## config.mk

```make
export PLATFORM = ihp-sg13g2
export DESIGN_NAME = exhaustive_vector_gen
export DESIGN_NICKNAME = d
export VERILOG_FILES = /design/src/rtl/exhaustive_vector_gen.sv
export SDC_FILE = /design/constraint.sdc
export NUM_CORES = 1
export LEC_CHECK = 0
export BUFFER_PORTS_ARGS = -buffer_cell sg13g2_buf_2
export CAP_MARGIN = 20
export CORE_ASPECT_RATIO = 1.2
export CORE_UTILIZATION = 50
export DETAILED_ROUTE_END_ITERATION = 8
export GPL_TIMING_DRIVEN = 1
export PLACE_DENSITY = 0.78
export SYNTH_ARGS = -nofsm -noshare
export SYNTH_HDL_FRONTEND = slang
export SYNTH_SLANG_ARGS = --single-unit
```

## constraint.sdc

```tcl
create_clock -name clk -period 1.3 [get_ports clk]
set_clock_uncertainty 0.05 [all_clocks]
set_input_delay 0.195 -clock clk [delete_from_list [all_inputs] [get_ports clk]]
set_output_delay 0.195 -clock clk [all_outputs]
set_load 0.1 [all_outputs]
```

## src/rtl/exhaustive_vector_gen.sv

```systemverilog
// Exhaustive stimulus generator and checker for small combinational blocks.
// Walks every input vector in binary or Gray order and scores the DUT against EXPECT.
module exhaustive_vector_gen #(
  parameter int N_IN  = 4,
  parameter int N_OUT = 2,
  parameter int HOLD  = 20,
  parameter logic [N_OUT*(2**N_IN)-1:0] EXPECT = '0
) (
  input  logic             clk,
  input  logic             rst,
  input  logic             start,
  input  logic             mode_gray,
  output logic [N_IN-1:0]  vec,
  output logic             vec_valid,
  input  logic [N_OUT-1:0] dut_out,
  output logic             busy,
  output logic             done,
  output logic             mismatch,
  output logic [N_IN:0]    err_count,
  output logic [N_IN-1:0]  first_err_vec,
  output logic             first_err_valid
);

  localparam int HW = (HOLD > 1) ? $clog2(HOLD) : 1;
  localparam logic [HW-1:0]   HOLD_LAST = HW'(HOLD - 1);
  localparam logic [HW-1:0]   HOLD_ONE  = 1;
  localparam logic [N_IN-1:0] IDX_LAST  = '1;
  localparam logic [N_IN-1:0] IDX_ONE   = 1;
  localparam logic [N_IN:0]   ERR_ONE   = 1;

  typedef enum logic [1:0] {
    IDLE,
    DRIVE,
    DONE
  } state_t;

  state_t           state_q, state_d;
  logic [N_IN-1:0]  idx_q, idx_d;
  logic [HW-1:0]    hold_q, hold_d;
  logic             gray_q, gray_d;
  logic [N_IN-1:0]  vec_q, vec_d;
  logic             vec_valid_q, vec_valid_d;
  logic             busy_q, busy_d;
  logic             done_q, done_d;
  logic             mismatch_q, mismatch_d;
  logic [N_IN:0]    err_q, err_d;
  logic [N_IN-1:0]  fev_q, fev_d;
  logic             fvalid_q, fvalid_d;

  logic             sample;
  logic             fail;
  logic [N_OUT-1:0] exp_out;
  logic [N_IN-1:0]  idx_nx;

  always_comb begin
    state_d     = state_q;
    idx_d       = idx_q;
    hold_d      = hold_q;
    gray_d      = gray_q;
    vec_d       = vec_q;
    vec_valid_d = vec_valid_q;
    busy_d      = busy_q;
    done_d      = done_q;
    mismatch_d  = 1'b0;
    err_d       = err_q;
    fev_d       = fev_q;
    fvalid_d    = fvalid_q;
    idx_nx      = idx_q + IDX_ONE;
    // EXPECT is indexed by the driven vector, which differs from idx in Gray mode
    exp_out     = EXPECT[int'(vec_q)*N_OUT +: N_OUT];
    sample      = (state_q == DRIVE) && (hold_q == HOLD_LAST);
    fail        = sample && (dut_out != exp_out);

    unique case (state_q)
      IDLE, DONE: begin
        if (start) begin
          state_d     = DRIVE;
          idx_d       = '0;
          hold_d      = '0;
          gray_d      = mode_gray;
          vec_d       = '0;
          vec_valid_d = 1'b1;
          busy_d      = 1'b1;
          done_d      = 1'b0;
          err_d       = '0;
          fvalid_d    = 1'b0;
        end
      end
      DRIVE: begin
        hold_d = hold_q + HOLD_ONE;
        if (sample) begin
          hold_d = '0;
          if (fail) begin
            mismatch_d = 1'b1;
            err_d      = err_q + ERR_ONE;
            if (!fvalid_q) begin
              fev_d    = vec_q;
              fvalid_d = 1'b1;
            end
          end
          if (idx_q != IDX_LAST) begin
            idx_d = idx_nx;
            vec_d = gray_q ? (idx_nx ^ (idx_nx >> 1)) : idx_nx;
          end else begin
            state_d     = DONE;
            done_d      = 1'b1;
            busy_d      = 1'b0;
            vec_valid_d = 1'b0;
          end
        end
      end
      default: state_d = IDLE;
    endcase
  end

  always_ff @(posedge clk) begin
    if (rst) begin
      state_q     <= IDLE;
      idx_q       <= '0;
      hold_q      <= '0;
      gray_q      <= 1'b0;
      vec_q       <= '0;
      vec_valid_q <= 1'b0;
      busy_q      <= 1'b0;
      done_q      <= 1'b0;
      mismatch_q  <= 1'b0;
      err_q       <= '0;
      fev_q       <= '0;
      fvalid_q    <= 1'b0;
    end else begin
      state_q     <= state_d;
      idx_q       <= idx_d;
      hold_q      <= hold_d;
      gray_q      <= gray_d;
      vec_q       <= vec_d;
      vec_valid_q <= vec_valid_d;
      busy_q      <= busy_d;
      done_q      <= done_d;
      mismatch_q  <= mismatch_d;
      err_q       <= err_d;
      fev_q       <= fev_d;
      fvalid_q    <= fvalid_d;
    end
  end

  assign vec             = vec_q;
  assign vec_valid       = vec_valid_q;
  assign busy            = busy_q;
  assign done            = done_q;
  assign mismatch        = mismatch_q;
  assign err_count       = err_q;
  assign first_err_vec   = fev_q;
  assign first_err_valid = fvalid_q;

endmodule

```

; Word-level counts from Yosys, hierarchy flattened
; Cells that the tools add are included.
; Widths: inputs -> output; s select.
[word_totals]
out_inout_bits = 18
reg_bits = 29
[classes]
n_reduce_logical = 13
n_bitwise = 4
mux = 30
n_eq_ne = 10
n_shift = 1
n_addsub = 3
[ops]
columns = cell, count
row1 = $shiftx 32x6->2 const A, 1
row2 = $mux 4, 6
row3 = $mux 5, 4
row4 = $pmux 5 s2, 2
row5 = $pmux 4 s2, 2
row6 = $reduce_and 4->1, 4
row7 = $add 5x1->5 const B, 2
row8 = $mux 1, 9
row9 = $ne 2x2->1 const B, 4
row10 = $mux 2, 3
row11 = $pmux 1 s2, 3
row12 = $eq 5x5->1 const B, 1
row13 = $add 4x1->4 const B, 1
row14 = $ne 4x4->1 const B, 1
row15 = $pmux 2 s2, 1
row16 = $reduce_and 2->1, 2
row17 = $xor 4x3->4, 1
row18 = $not 1->1, 3
row19 = $reduce_and 3->1, 1
row20 = $reduce_or 3->1, 1
row21 = $eq 2x1->1 const B, 1
row22 = $eq 2x2->1 const B, 1
row23 = $logic_and 1x1->1, 2
row24 = $logic_not 2->1, 1
row25 = other kinds (4), 4

; Depth between registers and ports, before layout
; Gate-level depths: netlist of the first run.
[logic_depth]
word_depth = 6
ltp_mapped = 6
depth_no_buf = 4

; Worst setup path before layout of the first run
; No wires, ideal clock.
[synth_timing]
path_kind = register to register
from = register hold_q[0]
to = register fev_q[0], in the netlist first_err_vec[0]
required_ns = 1.128
setup_time_ns = 0.122
stages_incl_launch_ff = 6
t_arrival_ns = 1.018
setup_slack_ns = 0.110
period_less_slack_ns = 1.190
cell_sequence = dfrbpq_1 -> and2_2 -> buf_8 -> nand4_1 -> nor3_2 -> mux2_1
[synth_between]
elab_chain_len = 4
[synth_lines]
columns = item, line_no
row1 = "start, declared", 39  ; logic [HW-1:0] hold_q, hold_d;
row2 = "start signal, assigned", 133  ; hold_q <= hold_d;
row3 = $eq 5x5->1 (*), 71  ; sample = (state_q == DRIVE) && (hold_q == HOLD_LAST);
row4 = $logic_and 1x1->1 (*), 71
row5 = $logic_and 1x1->1, 72  ; fail = sample && (dut_out != exp_out);
row6 = $reduce_and 4->1 (no line) (*), -
row7 = "end signal, assigned", 141  ; fev_q <= fev_d;
row8 = "end, declared", 47  ; logic [N_IN-1:0] fev_q, fev_d;
; Every way passes the cells marked *; elsewhere a longest branch is shown, timed or not.
; A chain may end at the register's enable or synchronous reset.

; Worst setup path in the final report of the first run
[layout_timing]
from = register state_q[0]
to = register fev_q[3], in the netlist first_err_vec[3]
[layout_between]
elab_chain_len = 4
[layout_lines]
columns = item, line_no
row1 = "start, declared", 37  ; state_t state_q, state_d;
row2 = "start signal, assigned", 131  ; state_q <= state_d;
row3 = $eq 2x1->1 (*), "71, 74"
row4 = $logic_and 1x1->1, 71
row5 = $logic_and 1x1->1, 72
row6 = $reduce_and 4->1 (no line) (*), -
; Marks and branches as above.

==> flow_summary.ini, run 1 <==
[drt]
wl_metal3_mm = 1.74
ant_nets = 0
metal4_length_microns = 144
route.top_layer_used = Metal4
vias = 1313
firstDrtPassIters = 4
wl_metal2_mm = 2.64
dr.first_iter.drc_count = 83
wl_mm = 4.52
post_drt_wl_per_cell_microns = 19.1
drc_errors = 0
via_per_inst = 5.56

[synth]
yosysMostFrequentCell = dfrbpq_1
synth_area_leaders = dfrbpq_1 49%, mux2_1 5.2%, a21oi_1 4.6%, nand2_1 4.4%, nor2b_1 3.6%
syn_inst = 174
synth_cell_types = 30
yosys_register_bits = 28
synth_top_cells_by_count = 28 x dfrbpq_1, 17 x nand2_1, 14 x a21oi_1
synth_area_sq_um = 2790
synth-seq-area-share_pct = 49.2
synth.top_cell.area_share_pct = 49.2
post-synth-top-area-cell = dfrbpq_1
synth_flop_cell = dfrbpq_1
synth.avg_cell_area_sq_um = 16.0
ys_warn_count = 1

[global_route]
grt_max_degree = 9
grt_pass1_vias = 1357
grt.overflow.total = 0
grt_pass1_wl_mm = 7.86
antenna_found_initial = 0
grt_usage_pct = 5.71

[place]
pre_cts_slack_ns = 0.0968
dpl.hpwl_mm = 3.62
placed_area_sq_um = 3220
place.gp.congestion = 0.436
dp.cells = 230
portBuffers = 23

[die]
tapCellCount = 0
fp-row-count = 21
die-area_sq_um = 12100
initial_utilization_pct = 51.9
core_sq_um = 5370
fp.dieH_microns = 117
die_w_microns = 103
pin_count = 24

[timing]
setup_ws_ns = 0.0752
worstMarginPinSlew_ns = 0.360
period_share_pct = 94.2
finalHoldViolations = 0
tns_ns = 0
drv_fanout = 0
fin_hold_ws_ns = 0.130
slew_viol_final = 0
max_freq_ghz = 0.816
fin_crit_ns = 1.22
finalSetupViolations = 0
slew-limit-headroom_pct = 85.7

[power_and_ir_drop]
switching_share_pct = 15.9
p_leak_nw = 140
vdd_drop_max_v = 0.00301
internal-power_mw = 1.35
clkPwrFrac_pct = 19.1
powerDensity_nw_per_um2 = 486
pwr-share-seq_pct = 73.5
switching_power_mw = 0.255
combPwrFrac_pct = 7.4

[layout]
syn_to_final_growth_pct = 18.4
fillCellCount = 292
antenna_cells = 0
drive_gt1_share_pct = 14.4
stdcell_area_sq_um = 3300
stdcell_count = 236
nNetsFinal = 244

[status]
outcome = completed

[critical_path]
worst-path-max-fanout = 7
crit_type = flip-flop to flip-flop
required_ns = 1.33
max_stage_delay_ns = 0.22
cp-start-kind = flip-flop
arrival_ns = 1.25
cp_slowest_cell = dfrbpq_1
cp_cell_sequence = nor2b_2 > nand4_1 > buf_1 > nor3_2 > mux2_1
crit_path_end_kind = flip-flop

[clock_tree]
cts_hold_buf = 0
cts-root-buf = buf_4
clock-sinks = 28
cts_max_level = 2
cts_buffers = 5
cts_max_path_buffers = 2
clock_latency_ns = 0.19
clk_pin_slew_worst_paths_ns = 0.05
cts_tree = done

[run]
maxCapViolCount = 0

[min_path]
hp-class = input pin to flip-flop
-- through the flow --
step           total power [mW]  utilization, %
2_1_floorplan              1.28               -
3_3_place_gp               1.31            60.0
3_5_place_dp               1.32            60.0
4_1_cts                    1.62            61.3
5_1_grt                    1.67            61.5
6_report                   1.61            61.5
-- final timing paths --
kind | end | start | cells after the start | slack (ns)
max | first_err_vec[3] | state_q[0] | 5 | 0.08
min reg2reg | done | done | 2 | 0.27
max reg2reg | first_err_vec[3] | state_q[0] | 5 | 0.08
min | done | start | 2 | 0.13
-- cell type report --
class                      instances  area [sq um]  area share (%)
clock buffer                       5          72.6            2.20
timing repair buffer              41           341            10.3
tie                               28           203            6.15
sequential                        28          1370            41.5
inverter                          12          65.3            1.98
multi-input combinational        122          1250            37.8
-- layout by cell type, fill, tap and decap left out --
| cell type | count |
|---|---|
| inv_1 | 12 |
| or3_1 | 1 |
| a22oi_1 | 2 |
| nor2_1 | 11 |
| dfrbpq_1 | 28 |
| nand4_1 | 6 |
| nor3_1 | 6 |
| and3_1 | 1 |
| a21o_1 | 3 |
| buf_4 | 5 |
| a21oi_1 | 14 |
| nand2b_1 | 4 |
| and4_2 | 1 |
| tiehi | 28 |
| o21ai_1 | 10 |
| nand3_1 | 8 |
| nand3b_1 | 2 |
| mux2_1 | 8 |
| nor2b_2 | 1 |
| nor2b_1 | 11 |
| xnor2_1 | 1 |
| or4_1 | 3 |
| and2_2 | 1 |
| buf_1 | 17 |
| nor3_2 | 1 |
| nor2_2 | 1 |
| nand2_1 | 17 |
| nor4_1 | 3 |
| a221oi_1 | 6 |
| buf_2 | 24 |
-- routing by layer --
metal	vias up	global-route usage (%)
Metal5	-	0
Metal4	0	0
Metal3	27	7.85
Metal2	556	16.1
Metal1	730	-
-- worst max-delay path: cells and delay by family (launching register included) --
kind / cells / cell delay [ns]
DFF: 1 / 0.22
and+or+nand+nor: 3 / 0.54
buffers and inverters: 1 / 0.10
muxes: 1 / 0.21
-- kinds of logic after synthesis --
family,share of synthesized area [%]
other,0.260
muxes,5.20
buffers and inverters,5.85
and+or+nand+nor,25.9
DFF,49.2
xor gates and xnor gates,0.520
AOI/OAI and AO/OA,13.1
-- power groups by stage --
stage	sequential (mW)	combinational (mW)	clock (mW)
after floorplan	1.21	0.0733	0
after global placement	1.20	0.118	0
after detailed placement	1.20	0.118	0
after CTS	1.18	0.119	0.320
after global routing	1.18	0.134	0.352
final	1.18	0.119	0.307
-- flip-flops by register name (all words and copies together) (netlist names) --
register and flops:
hold_q 5, first_err_valid 1, busy 1, first_err_vec 4
mismatch 1, vec 3, idx_q 4, state_q 2
gray_q 1, done 1, err_count 5
-- what timing repair did --
| action | in CTS | in global routing |
|---|---|---|
| gates resized for setup | 0 | 1 |
| setup buffers | 0 | 1 |
| setup endpoints to repair | 0 | 3 |
No activity file was read; power rests on OpenSTA's default activity.
==> run 2, diff against run 1 <==
--- a/config.mk
+++ b/config.mk
@@ -8,6 +8,7 @@
 export BUFFER_PORTS_ARGS = -buffer_cell sg13g2_buf_2
 export CAP_MARGIN = 20
 export CORE_ASPECT_RATIO = 1.2
+export CORE_MARGIN = 25
 export CORE_UTILIZATION = 50
 export DETAILED_ROUTE_END_ITERATION = 8
 export GPL_TIMING_DRIVEN = 1
==> run 2 against run 1 <==
- core utilization is 0.47 points higher
- wire length rose by 7.4%
- maximum frequency rose by 0.50%
- clock power up 3%
- combinational power grew 6%
- sequential power barely moved
- worst setup slack improved by 0.0061 ns
- critical path depth is the same
- critical endpoint is now err_count[3]
- global-route usage shrank 1.3 points
==> flow_summary.ini, run 2 (synthesis gave the netlist of run 1 again) <==
[drt]
vias = 1347
wl_mm = 4.85
dr.first_iter.drc_count = 98
ant_nets = 0
firstDrtPassIters = 4
drc_errors = 0
post_drt_wl_per_cell_microns = 20.3
via_per_inst = 5.64

[timing]
slew-limit-headroom_pct = 90.0
drv_fanout = 0
max_freq_ghz = 0.821
slew_viol_final = 0
fin_crit_ns = 1.22
worstMarginPinSlew_ns = 0.250
tns_ns = 0
grt_setup_unrepaired = false
period_share_pct = 93.8
finalSetupViolations = 0
finalHoldViolations = 0

[global_route]
grt_max_degree = 9
antenna_found_initial = 0
grt_usage_pct = 4.44
grt.overflow.total = 0
grt_pass1_vias = 1231
grt_pass1_wl_mm = 7.75

[status]
outcome = completed

[die]
die-area_sq_um = 15600
die_w_microns = 118
fp.dieH_microns = 132
initial_utilization_pct = 51.9
fp-row-count = 21
pin_count = 24
tapCellCount = 0
core_sq_um = 5370

[critical_path]
reg2reg_from = state_q[0]
path_depth = 5
required_ns = 1.33
max_stage_delay_ns = 0.22
crit_path_end_kind = flip-flop
reg2reg_setup_slack_ns = 0.08
worst-path-max-fanout = 7
cp-startpoint = state_q[0]
cp_cell_sequence = nor2b_2 > nand4_1 > buf_2 > nor3_1 > mux2_1
cp-start-kind = flip-flop
cp.buffers_inverters = 1
arrival_ns = 1.25
cp_slowest_cell = dfrbpq_1
crit_type = flip-flop to flip-flop
cp_top_family = simple AND/OR/NAND/NOR gates
r2r_cells = 5
cp-endpoint = err_count[3]
r2r_end = err_count[3]

[layout]
antenna_cells = 0
syn_to_final_growth_pct = 19.3
stdcell_count = 239
final_cell_mix = 28 x dfrbpq_1, 28 x tiehi, 27 x buf_2
drive_gt1_share_pct = 15.1
nNetsFinal = 247

[clock_tree]
clock-sinks = 28
cts_tree = done
cts_max_path_buffers = 2
clk_pin_slew_worst_paths_ns = 0.05
clock_latency_ns = 0.20
cts-root-buf = buf_4
cts_buffers = 5
cts_max_level = 2

[power_and_ir_drop]
p_leak_nw = 140
powerDensity_nw_per_um2 = 487
vdd_drop_max_v = 0.00367

[run]
maxCapViolCount = 0

[place]
dp.cells = 230
dpl.hpwl_mm = 3.86
place.gp.congestion = 0.490
portBuffers = 23

[min_path]
hp-class = input pin to flip-flop
[run 2: cell count changes in the layout (fill, tap and decap cells not counted)]
cell    change
and4_2      -1
and4_1      +1
buf_2       +3
[run 2: what timing repair did]
action | in CTS | in global routing
hold buffers | 0 | 0
setup endpoints to repair | 0 | 3
setup buffers | 0 | 4
resized for setup | 0 | 1
[run 2: worst register-to-register path, delay by kind of cell (launching register included)]
family / cells / stage delay, ns
mux: 1 / 0.18
buf+inv: 1 / 0.15
simple gates: 3 / 0.51
flops: 1 / 0.22
[run 2: area by class of cell]
| class | count | area [sq um] |
|---|---|---|
| fillers | 285 | 2040 |
| flip-flops and latches | 28 | 1370 |
| repair buffers | 44 | 368 |
| multi-input cells | 122 | 1250 |
| clock buffers | 5 | 72.6 |
| inverters | 12 | 65.3 |
| tie cells | 28 | 203 |
[run 2: worst min path at each step]
stage	start	to	slack, ns	cells after the start
floorplan	start	done	0.24	1
global placement	done	done	0.25	2
detailed placement	done	done	0.25	2
CTS	mode_gray	gray_q	0.10	3
global route	mode_gray	gray_q	0.09	3
finish	mode_gray	gray_q	0.11	3
[run 2: power by group]
part           internal [mW]  switching, mW
combinational         0.0387         0.0876
clock                  0.142          0.173
sequential              1.17        0.00544
total                   1.36          0.266
[run 2: routing by layer]
layer / wire (microns) / part of all wire [%] / global-route usage, % / vias up
Metal1: - / - / - / 736
Metal2: 2870 / 59 / 12.3 / 583
Metal3: 1890 / 39 / 6.17 / 28
Metal4: 96 / 2.0 / 0 / 0
Metal5: 0 / 0 / 0 / -
[run 2: metrics by stage]
| step | utilization, % | total power, mW | hold slack, ns | worst slack, ns | instance area (sq um) |
|---|---|---|---|---|---|
| final | 62.0 | 1.62 | 0.112 | 0.0812 | 3330 |
| after global routing | 62.0 | 1.69 | 0.0941 | 0.00725 | 3330 |
| after CTS | 61.3 | 1.63 | 0.104 | 0.0790 | 3290 |
| after detailed placement | 60.0 | 1.32 | 0.255 | 0.0928 | 3220 |
| after global placement | 60.0 | 1.31 | 0.250 | 0.124 | 3220 |
| after floorplan | - | 1.28 | 0.236 | 0.110 | 2990 |
==> run 3, diff against run 2 <==
--- a/config.mk
+++ b/config.mk
@@ -10,9 +10,11 @@
 export CORE_ASPECT_RATIO = 1.2
 export CORE_MARGIN = 25
 export CORE_UTILIZATION = 50
+export CTS_CLUSTER_SIZE = 7
 export DETAILED_ROUTE_END_ITERATION = 8
 export GPL_TIMING_DRIVEN = 1
 export PLACE_DENSITY = 0.78
+export SETUP_SLACK_MARGIN = 0.3
 export SYNTH_ARGS = -nofsm -noshare
 export SYNTH_HDL_FRONTEND = slang
 export SYNTH_SLANG_ARGS = --single-unit
==> run 3 against run 2 <==
- global-route usage increased by 0.25 points
- core utilization increased by 3.5 points
- clock power up 8.6%
- die area stayed put
- sequential power barely moved
- critical path type unchanged
- largest power group unchanged
- combinational power rose by 8%
- via count grew 4.7%
- first-iteration DRC count fell by 18%
- highest routed layer unchanged
- non-clock buffer count increased by 9
- critical path depth unchanged
- clock-buffer cell count grew 3
==> flow_summary.ini, run 3 (synthesis gave the netlist of run 1 again) <==
[status]
outcome = completed

[layout]
antenna_cells = 0
fillCellCount = 302
stdcell_count = 251
stdcell_area_sq_um = 3520
multi_input_area_sq_um = 1290
syn_to_final_growth_pct = 26.1
final_cell_mix = 28 x tiehi, 28 x buf_2, 25 x buf_1
nNetsFinal = 256
register_area_sq_um = 1400
drive_gt1_share_pct = 25.1

[critical_path]
path_depth = 5
arrival_ns = 1.08
cp-start-kind = flip-flop
cp_slowest_cell = and4_2
r2r_cells = 5
cp.buffers_inverters = 1
cp_top_family = simple AND/OR/NAND/NOR gates
worst-path-max-fanout = 8
crit_path_end_kind = flip-flop
max_stage_delay_ns = 0.25
crit_type = flip-flop to flip-flop
cp_cell_sequence = nor2b_2 > and4_2 > buf_1 > nand2_2 > a221oi_1
required_ns = 1.30

[place]
placed_area_sq_um = 3210
pre_cts_slack_ns = 0.101
portBuffers = 23
dpl.hpwl_mm = 3.74
dp.cells = 226
place.gp.congestion = 0.483

[clock_tree]
cts_buffers = 5
cts_max_level = 2
clock-sinks = 28
clock_latency_ns = 0.20
clk_pin_slew_worst_paths_ns = 0.05
cts_tree = done
cts-root-buf = buf_4
cts_max_path_buffers = 2

[die]
fp-row-count = 21
die-area_sq_um = 15600
core_sq_um = 5370
initial_utilization_pct = 51.9
die_w_microns = 118
tapCellCount = 0
pin_count = 24
fp.dieH_microns = 132

[drt]
vias = 1410
dr.first_iter.drc_count = 80
wl_mm = 5.11
wl_metal3_mm = 1.88
firstDrtPassIters = 4
metal4_length_microns = 238
ant_nets = 0
post_drt_wl_per_cell_microns = 20.4
via_per_inst = 5.62
wl_metal2_mm = 3.00
drc_errors = 0

[power_and_ir_drop]
vdd_drop_max_v = 0.00332
p_leak_nw = 127
powerDensity_nw_per_um2 = 472
finalPower_mw = 1.66

[global_route]
grt_pass1_vias = 1395
antenna_found_initial = 0
grt.overflow.total = 0
grt_usage_pct = 4.70
grt_pass1_wl_mm = 8.29
grt_max_degree = 9

[timing]
period_share_pct = 82.9
worstMarginPinSlew_ns = 0.256
max_freq_ghz = 0.928
slew_viol_final = 0
fin_crit_ns = 1.08
grt_setup_unrepaired = true
finalSetupViolations = 0
setup_ws_ns = 0.223
drv_fanout = 0
finalHoldViolations = 0
tns_ns = 0
slew-limit-headroom_pct = 89.8

[run]
maxCapViolCount = 0

[min_path]
hp-class = input pin to flip-flop
hold_depth = 3
[run 3: cell types whose count changed in the layout (fill, tap and decap cells not counted), moves of 2 or more]
cell | previous run | this run
a21oi_1 | 14 | 12
a21oi_2 | 0 | 2
buf_1 | 17 | 25
buf_4 | 5 | 7
dfrbpq_1 | 28 | 15
dfrbpq_2 | 0 | 13
nand2_1 | 17 | 14
nand2_2 | 0 | 3
nand2b_1 | 4 | 2
nand2b_2 | 0 | 2
[run 3: timing repair]
action | 4_1_cts | 5_1_grt
pin swaps | 9 | 8
setup buffers | 13 | 4
gates cloned | 0 | 0
hold buffers | 0 | 0
gates resized for setup | 15 | 8
setup endpoints to repair | 21 | 24
[run 3: final cells by class]
class / instances / area share [%]
inverters: 12 / 1.86
tie cells: 28 / 5.78
flip-flops and latches: 28 / 39.7
repair buffers: 53 / 13.3
clock buffers: 8 / 2.68
multi-input cells: 122 / 36.8
[run 3: routing by layer]
layer	global-route usage (%)	part of all wire, %	vias up
Metal5	0	0	-
Metal4	0.0298	4.7	0
Metal3	6.70	37	45
Metal2	12.8	59	604
Metal1	-	-	761
[run 3: per-stage QoR]
step,util (%),hold WS (ns)
3_3_place_gp,59.7,0.249
5_1_grt,65.5,0.128
2_1_floorplan,-,0.236
3_5_place_dp,59.7,0.249
6_report,65.5,0.126
4_1_cts,64.4,0.120
[run 3: path summary, 6_finish.rpt]
check	startpoint	endpoint	slack, ns
max reg2reg	state_q[0]	idx_q[2]	0.22
min	mode_gray	gray_q	0.13
min reg2reg	done	done	0.26
max	state_q[0]	idx_q[2]	0.22
[run 3: power by group]
part / internal, mW / switching [mW]
registers: 1.18 / 0.00443
logic: 0.0437 / 0.0919
clock network: 0.168 / 0.173
[run 3: worst min-delay path, cell delays in order]
cell	delay, ns
buf_2	0.06
nand2_1	0.03
a21oi_1	0.05
